==> src/rtl/apb_arbiter_pkg.sv <==
// apb_arbiter_pkg
//   Shared types and constants for the two-initiator APB arbiter.
//   apbAddrSt / apbDataSt : APB address and data word types
//   apbArbStateT          : arbiter FSM state encoding
//   APB_ARB_NUM_M         : number of initiators served by the arbiter
package apb_arbiter_pkg;

  localparam int unsigned APB_ADDR_W = 32;
  localparam int unsigned APB_DATA_W = 32;

  typedef logic [APB_ADDR_W-1:0] apbAddrSt;
  typedef logic [APB_DATA_W-1:0] apbDataSt;

  localparam int unsigned APB_ARB_NUM_M = 2;

  typedef enum logic [1:0] {
    ARB_IDLE,
    ARB_SETUP,
    ARB_ACCESS,
    ARB_RESP
  } apbArbStateT;

endpackage

==> src/rtl/apb_arbiter_rr_arb2.sv <==
// rr_arb2
//   Combinational two-way round-robin picker.
//   req_i[1:0]  : request from initiator 0 / 1
//   last_gnt_i  : index that owned the previous completed transfer
//   gnt_vld_o   : at least one request present
//   gnt_idx_o   : winning index (the one that did not go last on a tie)
module rr_arb2
  import apb_arbiter_pkg::*;
(
  input  logic [APB_ARB_NUM_M-1:0] req_i,
  input  logic                     last_gnt_i,
  output logic                     gnt_vld_o,
  output logic                     gnt_idx_o
);

  always_comb begin
    gnt_vld_o = |req_i;
    gnt_idx_o = 1'b0;
    if (&req_i) begin
      gnt_idx_o = ~last_gnt_i;
    end else begin
      gnt_idx_o = req_i[1];
    end
  end

endmodule

==> src/rtl/apb_arbiter.sv <==
// apb_arbiter
//   Shares one APB target bus between two APB initiators with round-robin
//   fairness; one transfer in flight, everything toward the target registered.
//   Optional feature macro: APB_ARB_TIMEOUT_EN (ACCESS-phase timeout abort).
// Ports
//   clk, rst_n               : clock, asynchronous active-low reset
//   m0_* / m1_*              : initiator-side APB (arbiter acts as target)
//   s_*                      : shared target-side APB (arbiter acts as initiator)
//   grant_o                  : index of initiator owning the current/last transfer
//   busy_o                   : FSM is not in IDLE
// Parameters
//   TIMEOUT_CYCLES           : ACCESS cycles before forced error (timeout build only)
module apb_arbiter
  import apb_arbiter_pkg::*;
#(
  parameter int unsigned TIMEOUT_CYCLES = 256
) (
  input  logic                  clk,
  input  logic                  rst_n,
  // initiator 0
  input  logic                  m0_psel_i,
  input  logic                  m0_penable_i,
  input  logic                  m0_pwrite_i,
  input  logic [APB_ADDR_W-1:0] m0_paddr_i,
  input  logic [APB_DATA_W-1:0] m0_pwdata_i,
  output logic                  m0_pready_o,
  output logic [APB_DATA_W-1:0] m0_prdata_o,
  output logic                  m0_pslverr_o,
  // initiator 1
  input  logic                  m1_psel_i,
  input  logic                  m1_penable_i,
  input  logic                  m1_pwrite_i,
  input  logic [APB_ADDR_W-1:0] m1_paddr_i,
  input  logic [APB_DATA_W-1:0] m1_pwdata_i,
  output logic                  m1_pready_o,
  output logic [APB_DATA_W-1:0] m1_prdata_o,
  output logic                  m1_pslverr_o,
  // shared target bus
  output logic                  s_psel_o,
  output logic                  s_penable_o,
  output logic                  s_pwrite_o,
  output logic [APB_ADDR_W-1:0] s_paddr_o,
  output logic [APB_DATA_W-1:0] s_pwdata_o,
  input  logic                  s_pready_i,
  input  logic [APB_DATA_W-1:0] s_prdata_i,
  input  logic                  s_pslverr_i,
  // status
  output logic                  grant_o,
  output logic                  busy_o
);

  if (TIMEOUT_CYCLES < 1) begin : g_bad_timeout
    $error("apb_arbiter: TIMEOUT_CYCLES must be at least 1");
  end

  apbArbStateT state_q;
  logic        last_gnt_q;
  logic        grant_q;

  logic        s_psel_q;
  logic        s_penable_q;
  logic        s_pwrite_q;
  apbAddrSt    s_paddr_q;
  apbDataSt    s_pwdata_q;

  logic        m0_pready_q;
  apbDataSt    m0_prdata_q;
  logic        m0_pslverr_q;
  logic        m1_pready_q;
  apbDataSt    m1_prdata_q;
  logic        m1_pslverr_q;

  logic        gnt_vld;
  logic        gnt_idx;

  logic        resp_done_d;
  apbDataSt    resp_rdata_d;
  logic        resp_err_d;

  // Initiator penable plays no part in arbitration: psel alone is the request.
  logic        unused_penable;
  assign unused_penable = m0_penable_i ^ m1_penable_i;

`ifdef APB_ARB_TIMEOUT_EN
  localparam int unsigned TO_W = $clog2(TIMEOUT_CYCLES + 1);
  logic [TO_W-1:0] to_cnt_q;
`endif

  rr_arb2 u_rr_arb2 (
    .req_i      ({m1_psel_i, m0_psel_i}),
    .last_gnt_i (last_gnt_q),
    .gnt_vld_o  (gnt_vld),
    .gnt_idx_o  (gnt_idx)
  );

  // End-of-ACCESS condition and the response to hand back. A timeout abort
  // looks like a normal completion carrying an error and zero data.
  always_comb begin
    resp_done_d  = s_pready_i;
    resp_rdata_d = s_prdata_i;
    resp_err_d   = s_pslverr_i;
`ifdef APB_ARB_TIMEOUT_EN
    if (!s_pready_i && (to_cnt_q == TO_W'(TIMEOUT_CYCLES - 1))) begin
      resp_done_d  = 1'b1;
      resp_rdata_d = '0;
      resp_err_d   = 1'b1;
    end
`endif
  end

  always_ff @(posedge clk or negedge rst_n) begin
    if (!rst_n) begin
      state_q      <= ARB_IDLE;
      last_gnt_q   <= 1'b1;
      grant_q      <= 1'b0;
      s_psel_q     <= 1'b0;
      s_penable_q  <= 1'b0;
      s_pwrite_q   <= 1'b0;
      s_paddr_q    <= '0;
      s_pwdata_q   <= '0;
      m0_pready_q  <= 1'b0;
      m0_prdata_q  <= '0;
      m0_pslverr_q <= 1'b0;
      m1_pready_q  <= 1'b0;
      m1_prdata_q  <= '0;
      m1_pslverr_q <= 1'b0;
`ifdef APB_ARB_TIMEOUT_EN
      to_cnt_q     <= '0;
`endif
    end else begin
      case (state_q)
        ARB_IDLE: begin
          if (gnt_vld) begin
            grant_q    <= gnt_idx;
            s_paddr_q  <= gnt_idx ? m1_paddr_i  : m0_paddr_i;
            s_pwdata_q <= gnt_idx ? m1_pwdata_i : m0_pwdata_i;
            s_pwrite_q <= gnt_idx ? m1_pwrite_i : m0_pwrite_i;
            s_psel_q   <= 1'b1;
            state_q    <= ARB_SETUP;
          end
        end
        ARB_SETUP: begin
          s_penable_q <= 1'b1;
          state_q     <= ARB_ACCESS;
`ifdef APB_ARB_TIMEOUT_EN
          to_cnt_q    <= '0;
`endif
        end
        ARB_ACCESS: begin
          if (resp_done_d) begin
            s_psel_q    <= 1'b0;
            s_penable_q <= 1'b0;
            if (grant_q) begin
              m1_pready_q  <= 1'b1;
              m1_prdata_q  <= resp_rdata_d;
              m1_pslverr_q <= resp_err_d;
            end else begin
              m0_pready_q  <= 1'b1;
              m0_prdata_q  <= resp_rdata_d;
              m0_pslverr_q <= resp_err_d;
            end
            state_q <= ARB_RESP;
          end
`ifdef APB_ARB_TIMEOUT_EN
          else begin
            to_cnt_q <= to_cnt_q + 1'b1;
          end
`endif
        end
        ARB_RESP: begin
          // Returning to IDLE (not straight to SETUP) keeps the finishing
          // initiator's still-high psel from being re-granted this cycle.
          m0_pready_q  <= 1'b0;
          m0_prdata_q  <= '0;
          m0_pslverr_q <= 1'b0;
          m1_pready_q  <= 1'b0;
          m1_prdata_q  <= '0;
          m1_pslverr_q <= 1'b0;
          last_gnt_q   <= grant_q;
          state_q      <= ARB_IDLE;
        end
        default: state_q <= ARB_IDLE;
      endcase
    end
  end

  assign s_psel_o     = s_psel_q;
  assign s_penable_o  = s_penable_q;
  assign s_pwrite_o   = s_pwrite_q;
  assign s_paddr_o    = s_paddr_q;
  assign s_pwdata_o   = s_pwdata_q;

  assign m0_pready_o  = m0_pready_q;
  assign m0_prdata_o  = m0_prdata_q;
  assign m0_pslverr_o = m0_pslverr_q;
  assign m1_pready_o  = m1_pready_q;
  assign m1_prdata_o  = m1_prdata_q;
  assign m1_pslverr_o = m1_pslverr_q;

  assign grant_o      = grant_q;
  assign busy_o       = (state_q != ARB_IDLE);

endmodule

==> config.mk <==
export PLATFORM = ihp-sg13g2
export DESIGN_NAME = apb_arbiter
export DESIGN_NICKNAME = d
export VERILOG_FILES = /design/src/rtl/apb_arbiter_pkg.sv /design/src/rtl/apb_arbiter_rr_arb2.sv /design/src/rtl/apb_arbiter.sv
export SDC_FILE = /design/constraint.sdc
export NUM_CORES = 1
export LEC_CHECK = 0
export BUFFER_PORTS_ARGS = -buffer_cell sg13g2_buf_4
export CELL_PAD_IN_SITES_DETAIL_PLACEMENT = 2
export CELL_PAD_IN_SITES_GLOBAL_PLACEMENT = 2
export CORE_MARGIN = 22
export CORE_UTILIZATION = 29
export DETAILED_ROUTE_END_ITERATION = 10
export GPL_ROUTABILITY_DRIVEN = 1
export HOLD_SLACK_MARGIN = 0.02
export PLACE_DENSITY = 0.78
export RECOVER_POWER = 25
export SYNTH_ARGS = -nofsm -noshare
export SYNTH_HDL_FRONTEND = slang
export SYNTH_SLANG_ARGS = --single-unit
==> constraint.sdc <==
create_clock -name clk -period 0.92 [get_ports clk]
set_input_delay 0.138 -clock clk [delete_from_list [all_inputs] [get_ports clk]]
set_output_delay 0.138 -clock clk [all_outputs]
set_load 0.005 [all_outputs]
* Yosys cells after proc, flatten, opt, wreduce, memory -nomap -nowiden
Cells that the tools add are included.
** Operators by class
- Add/sub/neg operators :: 0
- Multiply operators :: 0
- Div/mod/pow operators :: 0
- $lt $le $gt $ge :: 0
- Eq/ne operators :: 7
- Shifts and indexed selects :: 0
- Mux-type cells :: 29
- Bitwise gates (word level) :: 1
- Reductions and logical operators :: 13
** Operators by type and width (count)
- 32-bit two-way mux :: 6
- 32-bit one-hot mux with 2 select lines :: 2
- 1-bit two-way mux :: 12
- 1-bit one-hot mux with 2 select lines :: 6
- 3-bit AND reduction :: 3
- 2-bit != test (second input constant) :: 4
- 2-bit one-hot mux with 4 select lines :: 1
- 2-bit AND reduction :: 4
- 2-bit nonzero test :: 4
- 2-bit equality test (second input constant) :: 2
- 2-bit two-way mux :: 2
- 2-bit by 1-bit equality test with 1-bit output (second input constant) :: 1
- 2-bit zero test :: 1
- 2-bit OR reduction :: 1
- 1-bit NOT :: 1
** Storage, ports and cells
- Register bits after elaboration :: 139
- Latch bits :: 0
- Bits in writable memories :: 0
- Bits in read-only memories :: 0
- Input port bits :: 170
- Output and inout bits :: 137
- Word-level logic and storage cells :: 64
- Memories kept :: 0

* Longest topological paths before layout
Gate-level depths: netlist of run 1.
- Depth in word-level cells :: 3
- Mapped depth :: 8
- Depth with buffers taken out :: 3

* Hierarchy
A second synthesis of run 1 with hierarchy kept.
** Unflattened totals
- Cell total of the unflattened synthesis :: 505
- Area total of the unflattened synthesis :: 11548.5 um^2
** Modules (own cells, without submodules)
- apb_arbiter :: times used 1, cells each 502, area each 11525.0 um^2, seq. area each 6809.4 um^2
- rr_arb2 :: times used 1, cells each 3, area each 23.6 um^2, seq. area each 0.0 um^2

* Worst setup path after synthesis of run 1
No wires, ideal clock.
- Path type :: register to register
- Start :: register state_q[0]
- End :: register s_pwdata_q[24], in the netlist s_pwdata_o[24]
- Library setup time :: 129 ps
- Arrival time :: 831 ps
- Data required time :: 791 ps
- Path slack :: -40 ps
- Cell stages (with the launch flop) :: 9
- Buffers on the path :: 5
- Period minus slack after synthesis :: 960 ps
- Cell sequence :: dfrbpq_1 -> buf_8 -> or2_1 -> buf_4 -> a21o_1 -> buf_4 -> buf_8 -> buf_8 -> a22oi_1
** Between the ends
- Word-level cells in the longest chain between the ends :: 2
** RTL lines
- start, declared :: RTL line apb_arbiter.sv:56 : apbArbStateT state_q;
- start signal, assigned :: RTL line apb_arbiter.sv:113 : state_q <= ARB_IDLE;
- start signal, assigned :: RTL line apb_arbiter.sv:139 : state_q <= ARB_SETUP;
- start signal, assigned :: RTL line apb_arbiter.sv:144 : state_q <= ARB_ACCESS;
- 2-bit zero test :: RTL line apb_arbiter.sv:131 : case (state_q)
- 2-bit AND reduction (no source line)
- end signal, assigned :: RTL line apb_arbiter.sv:136 : s_pwdata_q <= gnt_idx ? m1_pwdata_i : m0_pwdata_i;
- end, declared :: RTL line apb_arbiter.sv:64 : apbDataSt s_pwdata_q;
Every way passes these cells.
A chain may end at the register's enable or synchronous reset.

* Worst setup path after layout of run 1
- Start :: register state_q[0]
- End :: output port busy_o
** Between the ends
- Word-level cells in the longest chain between the ends :: 1
** RTL lines
- 2-bit nonzero test :: RTL line apb_arbiter.sv:201 : assign busy_o = (state_q != ARB_IDLE);
- end, declared :: RTL line apb_arbiter.sv:49 : output logic busy_o
Every way passes these cells.

==> summary.txt, run 1 <==
Timing
  • Final Setup Violations: 134
  • Final Cycle Share: 115%
  • Post-layout worst setup margin: -0.134 ns
  • RSZ-0062 raised after global routing: true
  • Max-fanout violation count: 1
  • Final Hold Fails: 0
  • Slew HR: 89.9%
  • Min cycle time layout: 1.05 ns
  • Clk_skew: 0.00922 ns
  • Hold WS: a little under 0.05 ns
  • Achievable frequency: around 950 MHz
  • Measured slew at the worst slew-check pin: 0.254 ns
  • Slew Viols, Final: 0

Placement
  • Final GP Congestion: 0.613
  • Area after DPL: 18100 sq um
  • DP HPWL: 36100 um
  • # port buffers: 304

Synthesis
  • Post-Synthesis Cell Area: 12400 sq um
  • #FFs+latches synth: 139
  • Avg Inst Size Synth: 18.7 sq um
  • Largest area contributor in the netlist: dfrbpq_1
  • Mapped Cells: 667
  • Largest cells by area after synthesis: dfrbpq_1, mux2_1, a221oi_1
  • Yosys cell types: 21
  • Share of the synthesized area in the top cell type: 54.7%
  • Post-synth net total: 837
  • Register area share after synthesis: 54.7%
  • Yosys Warn Count: 1
  • Count leader, synth: dfrbpq_1
  • Prevailing post-synth register cell: dfrbpq_1
  • Synth cell count leaders: dfrbpq_1, and2_1, inv_1, o21ai_1, a22oi_1

Clocking
  • Clock root cell: buf_8
  • Clock tree buffer depth: 3
  • CTS Buf Count: 49
  • H-tree depth: 5
  • TritonCTS clock tree: done
  • Clock latency on the worst-skew pair: 0.37 ns
  • CTS sink cnt: ~140
  • Clock transition at path regs: 0.03 ns

Route
  • Wire length on Metal3: 22600 um
  • WL final: 50100 um
  • Drt pass-1 iters: 4
  • WL Metal4: 711 um
  • Antenna Nets Post-Route: 0
  • Via count: a little over 7000
  • Top Layer Used: Metal4
  • Routed length on Metal2: ~27000 um
  • WL/cell: around 41 um
  • Via density per instance: between 5 and 6
  • Iteration-0 DRC Markers: between 400 and 500
  • Drt drc: 0

Layout
  • Layout area overhead: 74.7%
  • Post-route cell area: 21700 sq um
  • Util after Layout: between 50% and 60%
  • Fillers: 2470
  • Share of cells above drive strength 1: 39.5%
  • Layout Nets: 1375
  • Antenna diodes: 0

Global route
  • Initial antenna violation count: 0
  • Vias in the first global route: 8182
  • Total gr overflow: 0
  • GRT Util Overall: 10.3%
  • First-pass GRT wire length: 71000 um
  • Largest net degree at the start of global routing: 17

Floorplan
  • Ports: between 300 and 400
  • Row count: 54
  • DIE HEIGHT: between 200 and 300 um
  • Die ar.: 63100 sq um
  • Chip width: around 250 um
  • Initial Util: 29.5%
  • Well tap count: 0
  • Core ar.: 42200 sq um

Power and ir drop
  • Clock power share: 22.0%
  • Switching power: just under 9 mW
  • Reg power frac: 39.5%
  • Internal power: 25.6 mW
  • Comb power frac: between 30% and 40%
  • Leak Pwr: 1510 nW
  • PwrDens: 1580 nW/um^2
  • Maximum VDD drop: 34.5 mV
  • Sw Ratio: 25.6%

Worst setup path
  • Slowest cell delay on critical path: 0.18 ns
  • Crit-path max FO: 2
  • Critical path class: flip-flop to primary output
  • R2R cell count: 6
  • CP Capture Type: primary output
  • Critical Path Most Common Cell: buf_16
  • CP startpoint kind: flip-flop
  • CP cell instances: or2_2 > buf_8 > buf_16 > buf_16
  • Family with the most delay on the worst path: buffers and inverters
  • Worst path slowest cell: dfrbpq_2
  • Critical path data arrival time: 0.92 ns
  • Worst endpoint required time: a little under 0.8 ns
  • WP buf/inv: 3
  • Crit. path cell count: 4

Hold path
  • HP Class: input port to flip-flop
  • WHS Path Cells: 3

Outcome
  • Outcome: finished, violations left
  • Failing checks: fanout limit, setup timing

Run
  • Max-cap violations: 0
power by group through the flow:
stage	combinational (mW)	sequential (mW)	clock, mW
floorplan	4.50	13.2	0
global placement	11.0	13.4	0
detailed placement	11.3	13.5	0
CTS	12.7	13.5	7.56
global route	14.2	13.8	7.92
finish	13.3	13.6	7.55
worst register-to-register path: stages (launching register included):
cell	delay, ns
dfrbpq_2	0.18
or2_2	0.15
buf_8	0.09
buf_16	0.07
buf_1	0.13
a221oi_1	0.18
a22oi_1	0.12
layout make-up:
cell class / count / area, sq um / area share, %
sequential: 139 / 6810 / 31.3
timing repair buffer: 560 / 8400 / 38.6
multi-input combinational: 383 / 4580 / 21.1
clock buffer: 49 / 1500 / 6.92
clock inverter: 11 / 59.9 / 0.275
inverter: 72 / 394 / 1.81
state kept, by name, summed over array words and instances, names as in the netlist:
signal        flops
s_paddr_o        32
m0_pready_o       1
m1_prdata_o      32
m1_pready_o       1
s_pwrite_o        1
grant_o           1
last_gnt_q        1
m0_pslverr_o      1
m1_pslverr_o      1
m0_prdata_o      32
s_penable_o       1
state_q           2
s_pwdata_o       32
s_psel_o          1
placed cells by master (no fill, tap or decap), drive strengths merged:
master and n:
or2 1, a21o 2, nand2 5, xor2 1, nand3 1, and2 99
nand2b 3, o21ai 69, nor2b 1, dfrbpq 139, a21oi 2, a221oi 65
mux2 66, dlygate4sd3 79, inv 83, nor3 1, a22oi 67, buf 530
timing repair:
action | 4_1_cts | 5_1_grt
hold buffers | 78 | 1
endpoints found under the setup margin | 111 | 137
endpoints found under the hold margin | 84 | 1
setup buffers | 11 | 2
gates resized for setup | 65 | 21
pin swaps | 16 | 12
logic make-up (layout without fill, tap and decap cells):
family	count (synthesis)	after routing	synth area share (%)
simple gates	111	111	8.05
compound gates	205	205	18.8
xor+xnor	1	1	0.117
mux	66	66	9.62
buf+inv	145	692	8.69
flops	139	139	54.7
per-layer routing:
layer,vias up,track usage (%)
Metal1,3598,-
Metal2,3535,25.8
Metal3,106,16.4
Metal4,0,0.0701
Metal5,-,0
per-stage QoR:
step           TNS (ns)  power, mW  std cells  worst slack [ns]
6_report          -8.19       34.4       1214            -0.134
5_1_grt          -14.14       35.9       1214            -0.185
4_1_cts           -7.32       33.8       1211            -0.147
3_5_place_dp      -9.96       24.8       1062            -0.170
3_3_place_gp      -6.63       24.4       1062            -0.122
2_1_floorplan    -0.713       17.7        667           -0.0402
path summary, 6_finish.rpt:
path,slack [ns],to,from
worst min register to register,0.30,s_pwdata_o[26],s_pwdata_o[26]
worst max-delay path,-0.13,busy_o,state_q[0]
worst min-delay path,0.05,m1_prdata_o[25],s_prdata_i[25]
max in group asynchronous,0.22,s_paddr_o[23],rst_n
worst max register to register,-0.13,s_pwdata_o[8],state_q[0]
min in group asynchronous,0.21,s_paddr_o[0],rst_n
No activity file was read; power rests on OpenSTA's default activity.
==> inputs of run 2 (changes only) <==
--- a/config.mk
+++ b/config.mk
@@ -6,15 +6,16 @@
 export NUM_CORES = 1
 export LEC_CHECK = 0
 export BUFFER_PORTS_ARGS = -buffer_cell sg13g2_buf_4
-export CELL_PAD_IN_SITES_DETAIL_PLACEMENT = 2
-export CELL_PAD_IN_SITES_GLOBAL_PLACEMENT = 2
+export CELL_PAD_IN_SITES_DETAIL_PLACEMENT = 0
+export CELL_PAD_IN_SITES_GLOBAL_PLACEMENT = 1
 export CORE_MARGIN = 22
-export CORE_UTILIZATION = 29
+export CORE_UTILIZATION = 35
 export DETAILED_ROUTE_END_ITERATION = 10
 export GPL_ROUTABILITY_DRIVEN = 1
 export HOLD_SLACK_MARGIN = 0.02
-export PLACE_DENSITY = 0.78
+export PLACE_DENSITY = 0.77
 export RECOVER_POWER = 25
 export SYNTH_ARGS = -nofsm -noshare
 export SYNTH_HDL_FRONTEND = slang
+export SYNTH_HIERARCHICAL = 1
 export SYNTH_SLANG_ARGS = --single-unit
==> run 2 against run 1 <==
Compared with the run above: the run still ends with fanout limit, setup timing unresolved; register-to-register slack is essentially flat; combinational power shrank 23%; cell area is 9.2% lower; power is 9.7% lower; worst hold slack gained 0.015 ns; first-iteration DRC count down 51%; global-route usage is 1.6 points lower.
==> summary.txt, run 2 <==
Synthesis
  • Share of the synthesized area in the top cell type: 59.0% (was 54.7%)
  • Yosys cell types: 22 (was 21)
  • Count leader, synth: dfrbpq_1 (unchanged)
  • Yosys Warn Count: 4 (was 1)
  • Synth cell count leaders: dfrbpq_1, mux2_1, o21ai_1, nand3_1, inv_1 (was dfrbpq_1, and2_1, inv_1, o21ai_1, a22oi_1)
  • Mapped Cells: 505 (was 667)
  • #FFs+latches synth: 139 (unchanged)
  • Largest cells by area after synthesis: dfrbpq_1, mux2_1, o21ai_1 (was dfrbpq_1, mux2_1, a221oi_1)
  • Avg Inst Size Synth: 22.9 sq um (was 18.7 sq um)
  • Post-Synthesis Cell Area: 11500 sq um (was 12400 sq um)
  • Largest area contributor in the netlist: dfrbpq_1 (unchanged)
  • Post-synth net total: 675 (was 837)
  • Register area share after synthesis: 59.0% (was 54.7%)
  • Prevailing post-synth register cell: dfrbpq_1 (unchanged)

Timing
  • Setup_tns: -6.31 ns (was -8.19 ns)
  • Slew HR: 89.2% (was 89.9%)
  • Max-fanout violation count: 1 (unchanged)
  • Hold WS: 0.0631 ns (was 0.0480 ns)
  • Final Cycle Share: 113% (was 115%)
  • RSZ-0062 raised after global routing: true (unchanged)
  • Clk_skew: 0.00635 ns (was 0.00922 ns)
  • Min cycle time layout: 1.04 ns (was 1.05 ns)
  • Final Setup Violations: 130 (was 134)
  • Slew Viols, Final: 0 (unchanged)
  • Achievable frequency: 959 MHz (was 949 MHz)
  • Post-layout worst setup margin: -0.123 ns (was -0.134 ns)
  • Final Hold Fails: 0 (unchanged)
  • Measured slew at the worst slew-check pin: 0.270 ns (was 0.254 ns)

Route
  • Via count: 5433 (was 7239)
  • Via density per instance: 5.48 (was 5.96)
  • Drt pass-1 iters: 4 (unchanged)
  • Drt drc: 0 (unchanged)
  • Iteration-0 DRC Markers: 202 (was 410)
  • WL/cell: 33.8 um (was 41.3 um)
  • Antenna Nets Post-Route: 0 (unchanged)
  • WL final: 33600 um (was 50100 um)

Layout
  • Fillers: 1532 (was 2470)
  • Antenna diodes: 0 (unchanged)
  • Layout Nets: 1153 (was 1375)
  • Commonest non-fill, non-tap cell in the layout: buf_4 (unchanged)
  • Layout area overhead: 70.9% (was 74.7%)
  • Final cell count without fillers: 992 (was 1214)
  • Most frequent cells in the layout: buf_4, dfrbpq_1, mux2_1, buf_8, o21ai_1 (was buf_4, dfrbpq_1, and2_1, buf_8, inv_1)
  • Util after Layout: 61.2% (was 51.5%)
  • Share of cells above drive strength 1: 45.2% (was 39.5%)

Placement
  • Placed insts: 877 (was 1062)
  • # port buffers: 304 (unchanged)
  • Pre-CTS setup slack: -0.372 ns (was -0.170 ns)
  • DP HPWL: 26800 um (was 36100 um)
  • Final GP Congestion: 0.621 (was 0.613)

Floorplan
  • Row count: 47 (was 54)
  • DIE HEIGHT: 226 um (was 251 um)
  • Core ar.: 32200 sq um (was 42200 sq um)
  • Die ar.: 50900 sq um (was 63100 sq um)
  • Ports: 307 (unchanged)
  • Chip width: 226 um (was 251 um)
  • Initial Util: 35.8% (was 29.5%)
  • Well tap count: 0 (unchanged)

Outcome
  • Failing checks: fanout limit, setup timing (unchanged)
  • Outcome: finished, violations left (unchanged)

Power and ir drop
  • Maximum VDD drop: 17.7 mV (was 34.5 mV)
  • PwrDens: 1570 nW/um^2 (was 1580 nW/um^2)
  • Leak Pwr: 1020 nW (was 1510 nW)

Worst setup path
  • Critical path class: flip-flop to flip-flop (was flip-flop to primary output)
  • CP startpoint kind: flip-flop (unchanged)
  • Critical path data arrival time: 1.29 ns (was 0.92 ns)
  • CP Capture Type: flip-flop (was primary output)
  • Worst endpoint required time: 1.17 ns (was 0.78 ns)
  • Crit-path max FO: 8 (was 2)

Clocking
  • TritonCTS clock tree: done (unchanged)
  • CTS sink cnt: 139 (unchanged)
  • H-tree depth: 5 (unchanged)
  • Clock root cell: buf_8 (unchanged)
  • Clock latency on the worst-skew pair: 0.37 ns (about the same)
  • Clock transition at path regs: 0.03 ns (about the same)
  • Clock tree buffer depth: 3 (unchanged)
  • CTS Buf Count: 49 (unchanged)

Global route
  • First-pass GRT wire length: 49300 um (was 71000 um)
  • Vias in the first global route: 6120 (was 8182)
  • Largest net degree at the start of global routing: 17 (unchanged)
  • Total gr overflow: 0 (unchanged)
  • GRT Util Overall: 8.75% (was 10.3%)
  • Initial antenna violation count: 0 (unchanged)

Hold path
  • HP Class: input port to flip-flop (unchanged)

Run
  • Max-cap violations: 0 (unchanged)
run 2: kinds of logic after synthesis:
logic type	Yosys count	synth area share, %
compound gates	75	5.94
xor+xnor	1	0.126
buf+inv	81	8.06
flops	139	59.0
mux	131	20.7
simple gates	78	6.24
run 2: timing repair:
| item | CTS | global route |
|---|---|---|
| setup buffers | 9 | 13 |
| gates resized for setup | 43 | 39 |
| pin swaps | 4 | 12 |
| setup endpoints to repair | 122 | 135 |
| hold buffers | 35 | 0 |
| endpoints found under the hold margin | 68 | 0 |
run 2: where the power goes:
group	total, mW	switching (mW)	internal [mW]
clock network	7.36	2.18	5.18
logic	10.3	3.46	6.82
registers	13.4	1.16	12.3
total	31.1	6.80	24.3
run 2: stage by stage:
step	total power, mW	cell area (sq um)
final	31.1	19700
after CTS	30.8	19400
after detailed placement	22.7	16800
after global routing	32.4	19700
after floorplan	17.0	11500
after global placement	22.4	16700
run 2: final timing paths:
path                                       from              end  slack, ns  depth (start not counted)
worst max-delay path                 last_gnt_q   s_pwdata_o[28]      -0.12                          8
worst min-delay path             m1_pwdata_i[5]    s_pwdata_o[5]       0.06                          3
worst max register to register       last_gnt_q   s_pwdata_o[28]      -0.12                          8
worst min register to register  m0_prdata_o[31]  m0_prdata_o[31]       0.29                          2
max in group asynchronous                 rst_n    s_paddr_o[11]       0.04                          5
min in group asynchronous                 rst_n  m1_prdata_o[27]       0.31                          2
run 2: per-layer routing:
metal / wire length [um] / vias to the layer above / track usage [%]
Metal1: - / 2856 / -
Metal2: 18200 / 2531 / 21.8
Metal3: 15000 / 46 / 14.1
Metal4: 377 / 0 / 0
Metal5: 0 / - / 0
run 2: worst max-delay path, stage by stage (launching register included):
cell and delay, ns:
dfrbpq_2 0.19, inv_2 0.03, a21oi_2 0.10, buf_8 0.12, buf_16 0.08, buf_16 0.07
buf_16 0.07, mux2_1 0.16, mux2_1 0.11
run 2: area by class of cell:
cell class	count	area [sq um]	share of cell area (%)
clock buffers	49	1500	7.62
clock inverters	11	59.9	0.303
inverters	40	221	1.12
multi-input cells	285	3820	19.3
flip-flops and latches	139	6820	34.5
repair buffers	468	7320	37.1
